===== src/rtl/piso_pkg.sv =====
// Shared types and defaults for the parallel-in serial-out transmitter.
`default_nettype none

package piso_pkg;

    typedef enum logic [0:0] {
        IDLE  = 1'b0,
        SHIFT = 1'b1
    } piso_state_e;

    localparam int DEFAULT_WIDTH = 8;

endpackage : piso_pkg

`default_nettype wire


===== src/rtl/piso_hold_reg.sv =====
// One-entry word buffer that lets the next word wait while the current one shifts out.
`default_nettype none

module piso_hold_reg
    import piso_pkg::*;
#(
    parameter int WIDTH = DEFAULT_WIDTH
) (
    input  logic             clk,
    input  logic             rst_n,
    input  logic             wr_en_i,
    input  logic [WIDTH-1:0] wr_data_i,
    input  logic             rd_en_i,
    output logic [WIDTH-1:0] rd_data_o,
    output logic             full_o
);

    logic [WIDTH-1:0] data_q;
    logic             full_q;

    // Write and read are never requested together: writes only happen while the buffer is empty.
    always_ff @(posedge clk or negedge rst_n) begin
        if (!rst_n) begin
            data_q <= '0;
            full_q <= 1'b0;
        end else if (wr_en_i) begin
            data_q <= wr_data_i;
            full_q <= 1'b1;
        end else if (rd_en_i) begin
            full_q <= 1'b0;
        end
    end

    assign rd_data_o = data_q;
    assign full_o    = full_q;

endmodule : piso_hold_reg

`default_nettype wire


===== src/rtl/piso_tx.sv =====
// Parallel-in serial-out transmitter with valid/ready input, frame strobe and last-bit pulse.
`default_nettype none

module piso_tx
    import piso_pkg::*;
#(
    parameter int WIDTH     = DEFAULT_WIDTH,
    parameter bit LSB_FIRST = 1'b1
) (
    input  logic             clk,
    input  logic             rst_n,
    input  logic             in_valid_i,
    input  logic [WIDTH-1:0] in_data_i,
    output logic             in_ready_o,
    output logic             serial_out_o,
    output logic             frame_o,
    output logic             done_o
);

    localparam int              CNT_W    = $clog2(WIDTH);
    localparam logic [CNT_W-1:0] LAST_CNT = CNT_W'(WIDTH - 1);
    localparam logic [CNT_W-1:0] PEN_CNT  = CNT_W'(WIDTH - 2);

    piso_state_e      state_q;
    logic [CNT_W-1:0] count_q;
    logic [WIDTH-1:0] sreg_q;
    logic             frame_q;
    logic             done_q;

    logic             hold_full;
    logic [WIDTH-1:0] hold_data;
    logic             accept;
    logic             last_bit;
    logic             hold_wr;
    logic             hold_rd;
    logic [WIDTH-1:0] sreg_shifted;
    logic [WIDTH-1:0] load_word;

    assign in_ready_o = !hold_full;
    assign accept     = in_valid_i && in_ready_o;
    assign last_bit   = (state_q == SHIFT) && (count_q == LAST_CNT);
    assign hold_wr    = accept && (state_q == SHIFT) && !last_bit;
    assign hold_rd    = last_bit && hold_full;
    assign load_word  = hold_full ? hold_data : in_data_i;

    piso_hold_reg #(
        .WIDTH (WIDTH)
    ) u_hold (
        .clk       (clk),
        .rst_n     (rst_n),
        .wr_en_i   (hold_wr),
        .wr_data_i (in_data_i),
        .rd_en_i   (hold_rd),
        .rd_data_o (hold_data),
        .full_o    (hold_full)
    );

    // The shift register's outgoing end is the serial output flop; it is zeroed when idle.
    if (LSB_FIRST) begin : g_lsb_first
        assign sreg_shifted = {1'b0, sreg_q[WIDTH-1:1]};
        assign serial_out_o = sreg_q[0];
    end else begin : g_msb_first
        assign sreg_shifted = {sreg_q[WIDTH-2:0], 1'b0};
        assign serial_out_o = sreg_q[WIDTH-1];
    end

    always_ff @(posedge clk or negedge rst_n) begin
        if (!rst_n) begin
            state_q <= IDLE;
            count_q <= '0;
            sreg_q  <= '0;
            frame_q <= 1'b0;
            done_q  <= 1'b0;
        end else begin
            case (state_q)
                IDLE: begin
                    if (accept) begin
                        state_q <= SHIFT;
                        sreg_q  <= in_data_i;
                        count_q <= '0;
                        frame_q <= 1'b1;
                        done_q  <= 1'b0;
                    end
                end
                SHIFT: begin
                    if (!last_bit) begin
                        sreg_q  <= sreg_shifted;
                        count_q <= count_q + 1'b1;
                        done_q  <= (count_q == PEN_CNT);
                    end else if (hold_full || accept) begin
                        // Back-to-back word: frame stays high with no idle gap.
                        sreg_q  <= load_word;
                        count_q <= '0;
                        done_q  <= 1'b0;
                    end else begin
                        state_q <= IDLE;
                        sreg_q  <= '0;
                        count_q <= '0;
                        frame_q <= 1'b0;
                        done_q  <= 1'b0;
                    end
                end
                default: begin
                    state_q <= IDLE;
                    sreg_q  <= '0;
                    count_q <= '0;
                    frame_q <= 1'b0;
                    done_q  <= 1'b0;
                end
            endcase
        end
    end

    assign frame_o = frame_q;
    assign done_o  = done_q;

endmodule : piso_tx

`default_nettype wire


===== config.mk =====
export PLATFORM = asap7
export DESIGN_NAME = piso_tx
export DESIGN_NICKNAME = d
export VERILOG_FILES = /design/src/rtl/piso_pkg.sv /design/src/rtl/piso_hold_reg.sv /design/src/rtl/piso_tx.sv
export SDC_FILE = /design/constraint.sdc
export NUM_CORES = 1
export LEC_CHECK = 0
export BUFFER_PORTS_ARGS = -buffer_cell BUFx2_ASAP7_75t_R
export CORE_UTILIZATION = 57
export CORNER = BC
export CTS_BUF_LIST = BUFx16f_ASAP7_75t_R
export CTS_CLUSTER_DIAMETER = 20
export DETAILED_ROUTE_END_ITERATION = 12
export PLACE_DENSITY_LB_ADDON = 0.05
export RECOVER_POWER = 25
export SETUP_SLACK_MARGIN = 20.0
export SYNTH_ARGS = -nofsm -noshare
export SYNTH_HDL_FRONTEND = slang
export SYNTH_SLANG_ARGS = --single-unit
export TNS_END_PERCENT = 5

===== constraint.sdc =====
# times in ps, capacitances in fF
create_clock -name clk -period 180 [get_ports clk]
set_input_delay 27 -clock clk [delete_from_list [all_inputs] [get_ports clk]]
set_output_delay 27 -clock clk [all_outputs]
set_load 1 [all_outputs]

==> results of run 1 <==
## worst min-delay path by stage
| stage | from | endpoint | depth (start not counted) |
|---|---|---|---|
| 2_1_floorplan | rst_n | count_q[0] | 0 |
| 3_3_place_gp | rst_n | sreg_q[2] | 1 |
| 3_5_place_dp | rst_n | sreg_q[2] | 1 |
| 4_1_cts | rst_n | sreg_q[2] | 1 |
| 5_1_grt | rst_n | sreg_q[2] | 1 |
| 6_report | rst_n | sreg_q[2] | 1 |
## flip-flops by register name, summed over array words and instances, names as in the netlist
signal,count
count_q,3
done_o,1
frame_o,1
sreg_q,8
state_q,1
u_hold.full_o,1
u_hold.rd_data_o,8
## worst max-delay path, delay by kind of cell, from the launching register on
| kind | cells | cell delay (ps) |
|---|---|---|
| flip-flops | 1 | 55 |
| AND/OR/NAND/NOR | 2 | 64 |
| AO/OA/AOI/OAI | 1 | 22 |
## cell type report
cell class,count,area (um^2),area share
clock buffer,3,0.962,0.0444
tap,40,1.17,0.0538
inverter,23,1.01,0.0464
tie,23,1.01,0.0464
timing repair buffer,21,1.69,0.0780
clock inverter,1,0.0437,0.00202
sequential,23,8.72,0.402
multi-input combinational,64,7.10,0.327
## placed cells by master, fill, tap and decap left out, drive strengths merged
cell / Yosys / final
INV: 23 / 24
BUF: 5 / 24
DFFASRHQN: 23 / 23
TIEHI: 1 / 23
OA21: 10 / 10
AND3: 9 / 9
OR4: 8 / 8
AO32: 8 / 8
AO221: 7 / 7
AO21: 6 / 6
AND2: 3 / 3
OR3: 3 / 3
NAND2: 3 / 3
OA31: 2 / 2
OA22: 1 / 1
NOR3: 1 / 1
NOR2: 1 / 1
OA211: 1 / 1
AO22: 1 / 1
## power groups by stage
stage / Sequential, mW / Combinational [mW] / Clock, mW
2_1_floorplan: 0.387 / 0.464 / 0
3_3_place_gp: 0.387 / 0.518 / 0
3_5_place_dp: 0.390 / 0.522 / 0
4_1_cts: 0.387 / 0.534 / 0.225
5_1_grt: 0.387 / 0.581 / 0.231
6_report: 0.382 / 0.558 / 0.224
## metal layers
layer | vias up | global-route usage
M1 | 479 | -
M2 | 686 | 0.160
M3 | 91 | 0.132
M4 | 14 | 0.0208
M5 | 0 | 0.0301
M6 | 0 | 0
M7 | - | 0
## stage by stage
stage                     power [mW]  hold slack (ps)  cell area, um^2  setup slack (ps)
after floorplan                0.851             10.1             18.3              25.2
after global placement         0.905             39.0             20.3              21.9
after detailed placement       0.911             39.5             20.3              19.1
final                           1.16             7.51             21.7              23.4
after CTS                       1.15             9.80             21.4              20.3
after global routing            1.20             9.39             21.7              19.9
## Yosys cell counts
library cell,count
AO221x1,7
NOR3x1,1
BUFx3,1
AND2x2,3
NOR2x1,1
AND3x1,9
BUFx2,3
AO22x1,1
DFFASRHQNx1,23
BUFx6f,1
OR3x2,1
NAND2x1,1
OA211x2,1
OA31x2,2
OR4x1,8
OA22x2,1
OR3x1,2
TIEHIx1,1
INVx1,23
NAND2x2,2
OA21x2,10
AO32x1,8
AO21x1,6
## timing repair
item,CTS,global route
setup buffers,1,3
gates cloned,0,0
hold endpoints to repair,0,0
pin swaps,1,0
resized for setup,0,0
endpoints found under the setup margin,8,8
## cells by family after synthesis
logic type | synth area share
compound gates | 0.250
simple gates | 0.160
buf+inv | 0.0842
flops | 0.503
other cells | 0.00253
==> out/qor.yml, run 1 <==
final_layout:
  filler_cell_count: 155
  area_growth_pct: 25.3
  final_cells: 198
  antenna_cells: 0
  fin_nets: 170
  drive_gt1_frac: 0.278
  final_util: 0.737
job:
  cap_violations: 0
setup_path:
  crit_path_cell_trace: "OR3x2 > AND3x1 > OA21x2"
  crit_start: "count_q[2]"
  reg2reg_depth: 3
  arrival_ps: 171
  cp_max_fo: 8
  slowest_stage: "DFFASRHQNx1"
  r2r-end: "u_hold.rd_data_o[5]"
  reg2reg_slack_ps: 23
  crit_type: "flop to flop"
  required_ps: 195
  crit_end: "u_hold.rd_data_o[5]"
  r2r-start: "count_q[2]"
  worstSetupStartpointType: "flop"
  critPathCaptureType: "flop"
  slowest_delay_ps: 55
clock_network:
  clock-root-buffer: "BUFx16f"
  cts_buffers: 3
  ctsHoldBuffers: 0
  path_clk_slew_ps: 8
  htree_levels: 1
  worstSkewPairLatency_ps: 29
  cts.sinks: 23
  cts_buffer_depth: 2
  cts_tree: "done"
drt:
  route.m3.wl_um: 160
  via_per_inst: 6.41
  wl_m4_um: 31
  detail_route.wl_per_cell_um: 1.59
  drtIter0Drc: 41
  wirelength_m2_um: 109
  drc: 0
  drtAntennaViolNets: 0
  drt-pass1-iter-count: 4
  num_vias: 1270
  top_layer_used: "M5"
  wl_um: 314
sta:
  hold_viol: 0
  max_slew_margin: 0.772
  slew_viol_final: 0
  worst_slew_pin_slew_ps: 72.8
  rsz0062_at_grt: "false"
  finalClockSkew_ps: 1.83
  setup_viol: 0
  fin_tns_setup_ps: 0
  fin_crit_sh: 0.870
  max_freq_ghz: 6.38
  fin_crit_ps: 157
power_and_ir_drop:
  peakVddDrop_uv: 27300
  pwr-share-seq: 0.328
  internal_power_uw: 769
  power_density_nw_per_um2: 53600
  swShare: 0.339
  cellLeakagePower_nw: 9.99
  comb_power_share: 0.479
  p_sw_uw: 394
  p_clk_frac: 0.192
synth:
  ys_types: 23
  yosysTopAreaCell: "DFFASRHQNx1"
  synth_top_area_share: 0.503
  synthTopCellsByArea: "DFFASRHQNx1 50%, AO221x1 5.9%, OA21x2 5.9%"
  ys_seq_elements: 23
  syn_inst: 116
  ys_warn_count: 1
  syn_area_per_cell_um2: 0.149
  syn-cell-area_um2: 17.3
  seq_area_frac_synth: 0.503
floorplanning:
  io_pins: 15
  chipWidth_um: 7.51
  core-area_um2: 29.5
  rows: 20
  start_util: 0.588
  die_height_um: 7.51
  die_area_um2: 56.4
placement:
  globalplace.congestion: 0.517
  dp.cells: 190
  dpl.hpwl_um: 219
  io_buffers: 14
worst_hold_path:
  hold_class: "input pin to asynchronous set/reset pin"
global_route:
  grt_max_degree: 24
  first_global_vias: 1123
  grt_pass1_wl_um: 503
  grtUsageTotal: 0.0693
  grt-ovfl-total: 0
run_status:
  status: "finished, final reports clean"
(Power assumes the default switching activity.)
==> run 2: changes to the inputs <==
--- a/config.mk
+++ b/config.mk
@@ -6,7 +6,7 @@
 export NUM_CORES = 1
 export LEC_CHECK = 0
 export BUFFER_PORTS_ARGS = -buffer_cell BUFx2_ASAP7_75t_R
-export CORE_UTILIZATION = 57
+export CORE_UTILIZATION = 40
 export CORNER = BC
 export CTS_BUF_LIST = BUFx16f_ASAP7_75t_R
 export CTS_CLUSTER_DIAMETER = 20
==> run 2 against run 1 <==
  * Register-to-register slack gained 2 ps
  * First-iteration DRC count shrank 20%
  * Via count grew 1.2%
  * Critical path depth grew 1
  * Final cell count grew 3.5%
  * Sequential power shrank 1%
  * Worst setup slack gained 2.2 ps
  * Clock power is essentially flat
  * Highest routed layer unchanged
==> out/qor.yml, run 2 (synthesized netlist as in run 1, its figures left out) <==
clock_network:
  cts.sinks: 23  # unchanged
  cts_buffer_depth: 2  # unchanged
  worstSkewPairLatency_ps: 29  # about the same
  clock-root-buffer: "BUFx16f"  # unchanged
  path_clk_slew_ps: 9  # was 8 ps
  htree_levels: 1  # unchanged
  cts_buffers: 3  # unchanged
  cts_tree: "done"  # unchanged
floorplanning:
  die_area_um2: 73.6  # was 56.4 um^2
  die_height_um: 8.58  # was 7.51 um
  core-area_um2: 42.3  # was 29.5 um^2
  start_util: 0.409  # was 0.588
  chipWidth_um: 8.58  # was 7.51 um
  io_pins: 15  # unchanged
  rows: 24  # was 20
placement:
  dp_slack_ps: 18.3  # was 19.1 ps
  dp.cells: 199  # was 190
  post_dp_cell_area_um2: 20.6  # was 20.3 um^2
  io_buffers: 14  # unchanged
  globalplace.congestion: 0.491  # was 0.517
  dpl.hpwl_um: 246  # was 219 um
final_layout:
  layout_commonest_cell: "INVx1"  # unchanged
  area_growth_pct: 26.2  # was 25.3%
  fin_nets: 169  # was 170
  filler_cell_count: 236  # was 155
  final_cells: 205  # was 198
  fin_area_um2: 21.9  # was 21.7 um^2
  most-common-layout-cells: "24 x INVx1, 23 x DFFASRHQNx1, 23 x TIEHIx1"  # unchanged
  drive_gt1_frac: 0.280  # was 0.278
  final_util: 0.516  # was 0.737
  antenna_cells: 0  # unchanged
power_and_ir_drop:
  peakVddDrop_uv: 8400  # was 27300 uV
  internal_power_uw: 769  # about the same
  swShare: 0.340  # was 0.339
  cellLeakagePower_nw: 9.95  # was 9.99 nW
  pwr-share-seq: 0.324  # was 0.328
  comb_power_share: 0.484  # was 0.479
  p_sw_uw: 397  # was 394 uW
  p_clk_frac: 0.191  # was 0.192
  power_density_nw_per_um2: 53400  # was 53600 nW/um^2
job:
  cap_violations: 0  # unchanged
setup_path:
  cp.buffers_inverters: 1  # was 0
  arrival_ps: 178  # was 171 ps
  crit_type: "flop to flop"  # unchanged
  required_ps: 204  # was 195 ps
  crit_path_cell_trace: "OR3x2 > BUFx6f > AND3x1 > AO221x1"  # was OR3x2 > AND3x1 > OA21x2
  slowest_stage: "DFFASRHQNx1"  # unchanged
  slowest_delay_ps: 55  # about the same
  cp_top_family: "flip-flops"  # was simple AND/OR/NAND/NOR gates
  critPathCaptureType: "flop"  # unchanged
  worstSetupStartpointType: "flop"  # unchanged
  cp_max_fo: 6  # was 8
global_route:
  grt-ovfl-total: 0  # unchanged
  grt_max_degree: 24  # unchanged
  grt_pass1_wl_um: 552  # was 503 um
  first_global_vias: 1222  # was 1123
  grtUsageTotal: 0.0590  # was 0.0693
drt:
  num_vias: 1285  # was 1270
  detail_route.wl_per_cell_um: 1.66  # was 1.59 um
  via_per_inst: 6.27  # was 6.41
  drtIter0Drc: 33  # was 41
  wirelength_m2_um: 133  # was 109 um
  drt-pass1-iter-count: 3  # was 4
  wl_um: 341  # was 314 um
  drc: 0  # unchanged
  wl_m4_um: 27  # was 31 um
  drtAntennaViolNets: 0  # unchanged
  route.m3.wl_um: 167  # was 160 um
sta:
  fin_tns_setup_ps: 0  # unchanged
  fin_crit_sh: 0.858  # was 0.870
  slew_viol_final: 0  # unchanged
  fin_crit_ps: 154  # was 157 ps
  setup_viol: 0  # unchanged
  hold_viol: 0  # unchanged
  rsz0062_at_grt: "false"  # unchanged
  finalClockSkew_ps: 1.74  # was 1.83 ps
  max_slew_margin: 0.760  # was 0.772
  fin_ws_ps: 25.5  # was 23.4 ps
  max_freq_ghz: 6.47  # was 6.38 GHz
  worst_slew_pin_slew_ps: 76.7  # was 72.8 ps
run_status:
  status: "finished, final reports clean"  # unchanged
worst_hold_path:
  hold_class: "input pin to asynchronous set/reset pin"  # unchanged
run 2: changes by cell type in the layout (fill, tap and decap cells not counted), sizes merged:
cell  before  now
BUF       24   23
run 2: layer usage:
layer / global-route usage / part of all wire
M7: 0 / 0
M2: 0.128 / 0.39
M3: 0.117 / 0.49
M5: 0.0247 / 0.038
M4: 0.0176 / 0.079
M6: 0 / 0
run 2: path summary, 6_finish.rpt:
path                       startpoint  slack (ps)  cells after the start             endpoint
setup / recovery           count_q[0]          26                      4            sreg_q[0]
hold / removal                  rst_n           9                      1  u_hold.rd_data_o[0]
setup reg to reg           count_q[0]          26                      4            sreg_q[0]
hold reg to reg                done_o          46                      2               done_o
max in group asynchronous       rst_n         155                      1        u_hold.full_o
min in group clk           in_valid_i          23                      2              state_q
run 2: timing repair:
action / CTS / global route
pin swaps: 1 / 0
setup buffers: 1 / 1
hold buffers: 0 / 0
setup endpoints to repair: 8 / 9
gates resized for setup: 0 / 1
run 2: layout make-up:
cell class	instances	area (um^2)	area share
Sequential cell	23	8.72	0.399
Multi-Input combinational cell	64	7.12	0.326
Timing Repair Buffer	20	1.60	0.0734
Tap cell	48	1.40	0.0640
Inverter	23	1.01	0.0460
Tie cell	23	1.01	0.0460
Clock buffer	3	0.962	0.0440
Clock inverter	1	0.0437	0.00200
run 2: power groups by stage:
| stage | clock network (mW) | logic (mW) | registers, mW |
|---|---|---|---|
| finish | 0.223 | 0.565 | 0.378 |
| global route | 0.232 | 0.589 | 0.382 |
| CTS | 0.226 | 0.554 | 0.381 |
| detailed placement | 0 | 0.541 | 0.384 |
| global placement | 0 | 0.539 | 0.381 |
| floorplan | 0 | 0.464 | 0.387 |
run 2: per-stage QoR:
step | power [mW] | hold WS (ps)
floorplan | 0.851 | 10.1
global placement | 0.920 | 39.5
detailed placement | 0.925 | 39.8
CTS | 1.16 | 9.85
global route | 1.20 | 10.3
finish | 1.17 | 8.66
==> run 3: changes to the inputs <==
--- a/config.mk
+++ b/config.mk
@@ -11,7 +11,6 @@
 export CTS_BUF_LIST = BUFx16f_ASAP7_75t_R
 export CTS_CLUSTER_DIAMETER = 20
 export DETAILED_ROUTE_END_ITERATION = 12
-export PLACE_DENSITY_LB_ADDON = 0.05
 export RECOVER_POWER = 25
 export SETUP_SLACK_MARGIN = 20.0
 export SYNTH_ARGS = -nofsm -noshare
==> run 3 against run 2 <==
  * Sequential cell count unchanged
  * Global-route usage shrank 0.12 points
  * First-iteration DRC count is 24% lower
  * Combinational power is 3% lower
  * Clock skew is 0.19 ps lower
  * Sequential power increased by 1%
  * Sequential share of layout area is 0.13 points higher
  * Worst setup slack got worse by 5.2 ps
==> out/qor.yml, run 3 (synthesized netlist as in run 1, its figures left out) <==
run_status:
  status: "finished, final reports clean"  # unchanged
sta:
  finalClockSkew_ps: 1.55  # was 1.74 ps
  slew_viol_final: 0  # unchanged
  setup_viol: 0  # unchanged
  max_slew_margin: 0.762  # was 0.760
  max_freq_ghz: 6.26  # was 6.47 GHz
  fin_crit_sh: 0.887  # was 0.858
  fin_tns_setup_ps: 0  # unchanged
  worst_slew_pin_slew_ps: 76.0  # was 76.7 ps
  hold_viol: 0  # unchanged
  rsz0062_at_grt: "true"  # was false
  fin_crit_ps: 160  # was 154 ps
clock_network:
  cts_resized: 0  # unchanged
  path_clk_slew_ps: 9  # about the same
  htree_levels: 1  # unchanged
  cts.sinks: 23  # unchanged
  worstSkewPairLatency_ps: 29  # about the same
  clock-root-buffer: "BUFx16f"  # unchanged
  cts_tree: "done"  # unchanged
  cts_buffer_depth: 2  # unchanged
  cts_buffers: 3  # unchanged
drt:
  drt-pass1-iter-count: 4  # was 3
  drtIter0Drc: 25  # was 33
  wirelength_m2_um: 137  # was 133 um
  drtAntennaViolNets: 0  # unchanged
  wl_um: 334  # was 341 um
  wl_m4_um: 19  # was 27 um
  num_vias: 1253  # was 1285
  drc: 0  # unchanged
  route.m3.wl_um: 162  # was 167 um
  detail_route.wl_per_cell_um: 1.63  # was 1.66 um
  via_per_inst: 6.11  # was 6.27
final_layout:
  fin_nets: 169  # unchanged
  antenna_cells: 0  # unchanged
  layout_commonest_cell: "INVx1"  # unchanged
  filler_cell_count: 227  # was 236
  fin_area_um2: 21.8  # was 21.9 um^2
  drive_gt1_frac: 0.268  # was 0.280
  final_util: 0.514  # was 0.516
  final_cells: 205  # unchanged
  area_growth_pct: 25.8  # was 26.2%
  most-common-layout-cells: "24 x INVx1, 23 x DFFASRHQNx1, 23 x TIEHIx1"  # unchanged
setup_path:
  required_ps: 204  # about the same
  cp_max_fo: 9  # was 6
  critPathCaptureType: "flop"  # unchanged
  worstSetupStartpointType: "flop"  # unchanged
  arrival_ps: 184  # was 178 ps
  crit_type: "flop to flop"  # unchanged
global_route:
  first_global_vias: 1172  # was 1222
  grtUsageTotal: 0.0579  # was 0.0590
  grt_max_degree: 24  # unchanged
  grt-ovfl-total: 0  # unchanged
  grt_pass1_wl_um: 534  # was 552 um
placement:
  globalplace.congestion: 0.494  # was 0.491
  post_dp_cell_area_um2: 20.6  # unchanged
  dpl.hpwl_um: 243  # was 246 um
  io_buffers: 14  # unchanged
  dp.cells: 199  # unchanged
floorplanning:
  start_util: 0.409  # unchanged
  die_height_um: 8.58  # unchanged
  rows: 24  # unchanged
  die_area_um2: 73.6  # unchanged
  chipWidth_um: 8.58  # unchanged
  io_pins: 15  # unchanged
  core-area_um2: 42.3  # unchanged
power_and_ir_drop:
  power_density_nw_per_um2: 53200  # was 53400 nW/um^2
  cellLeakagePower_nw: 9.82  # was 9.95 nW
  peakVddDrop_uv: 9530  # was 8400 uV
worst_hold_path:
  hold_class: "input pin to asynchronous set/reset pin"  # unchanged
job:
  cap_violations: 0  # unchanged
-- run 3: cell count changes in the layout (fill, tap and decap cells not counted), sizes merged --
| cell | before | now |
|---|---|---|
| BUF | 23 | 22 |
| OR3 | 3 | 4 |
-- run 3: final cells by class --
class                   instances  area, um^2  share of cell area
multi-input cells              65        7.19               0.330
repair buffers                 19        1.46              0.0669
clock buffers                   3       0.962              0.0442
well taps                      48        1.40              0.0643
inverters                      23        1.01              0.0462
flip-flops and latches         23        8.72               0.400
clock inverters                 1      0.0437             0.00201
tie cells                      23        1.01              0.0462
-- run 3: metal layers --
layer	part of all wire	global-route usage
M6	0	0
M5	0.045	0.0293
M3	0.49	0.109
M7	0	0
M4	0.057	0.0154
M2	0.41	0.130
-- run 3: path summary, 6_finish.rpt --
check,start,endpoint,slack [ps],cells after the start
setup / recovery,count_q[1],sreg_q[7],20,3
hold / removal,rst_n,done_o,9,1
setup reg to reg,count_q[1],sreg_q[7],20,3
hold reg to reg,done_o,done_o,48,2
max in group asynchronous,rst_n,u_hold.rd_data_o[6],155,1
min in group clk,in_valid_i,state_q,21,2
-- run 3: repair_timing --
action | CTS | global route
setup endpoints to repair | 8 | 9
hold buffers | 0 | 0
pin swaps | 1 | 0
cloned | 1 | 0
setup buffers | 1 | 0
-- run 3: critical path: stages (launching register included) --
cell,delay (ps)
DFFASRHQNx1,58
NOR3x1,37
OA211x2,41
AO21x1,18
-- run 3: power breakdown --
part	internal (mW)	switching, mW	leakage [nW]	total, mW
logic	0.280	0.270	6.11	0.550
clock network	0.153	0.0719	0.995	0.225
registers	0.328	0.0550	2.72	0.383
-- run 3: stage by stage --
| stage | power, mW | hold slack (ps) | worst slack (ps) |
|---|---|---|---|
| floorplan | 0.851 | 10.1 | 25.2 |
| global placement | 0.916 | 39.7 | 20.7 |
| detailed placement | 0.922 | 39.9 | 18.1 |
| CTS | 1.16 | 9.45 | 20.6 |
| global route | 1.19 | 9.13 | 16.7 |
| finish | 1.16 | 8.61 | 20.3 |
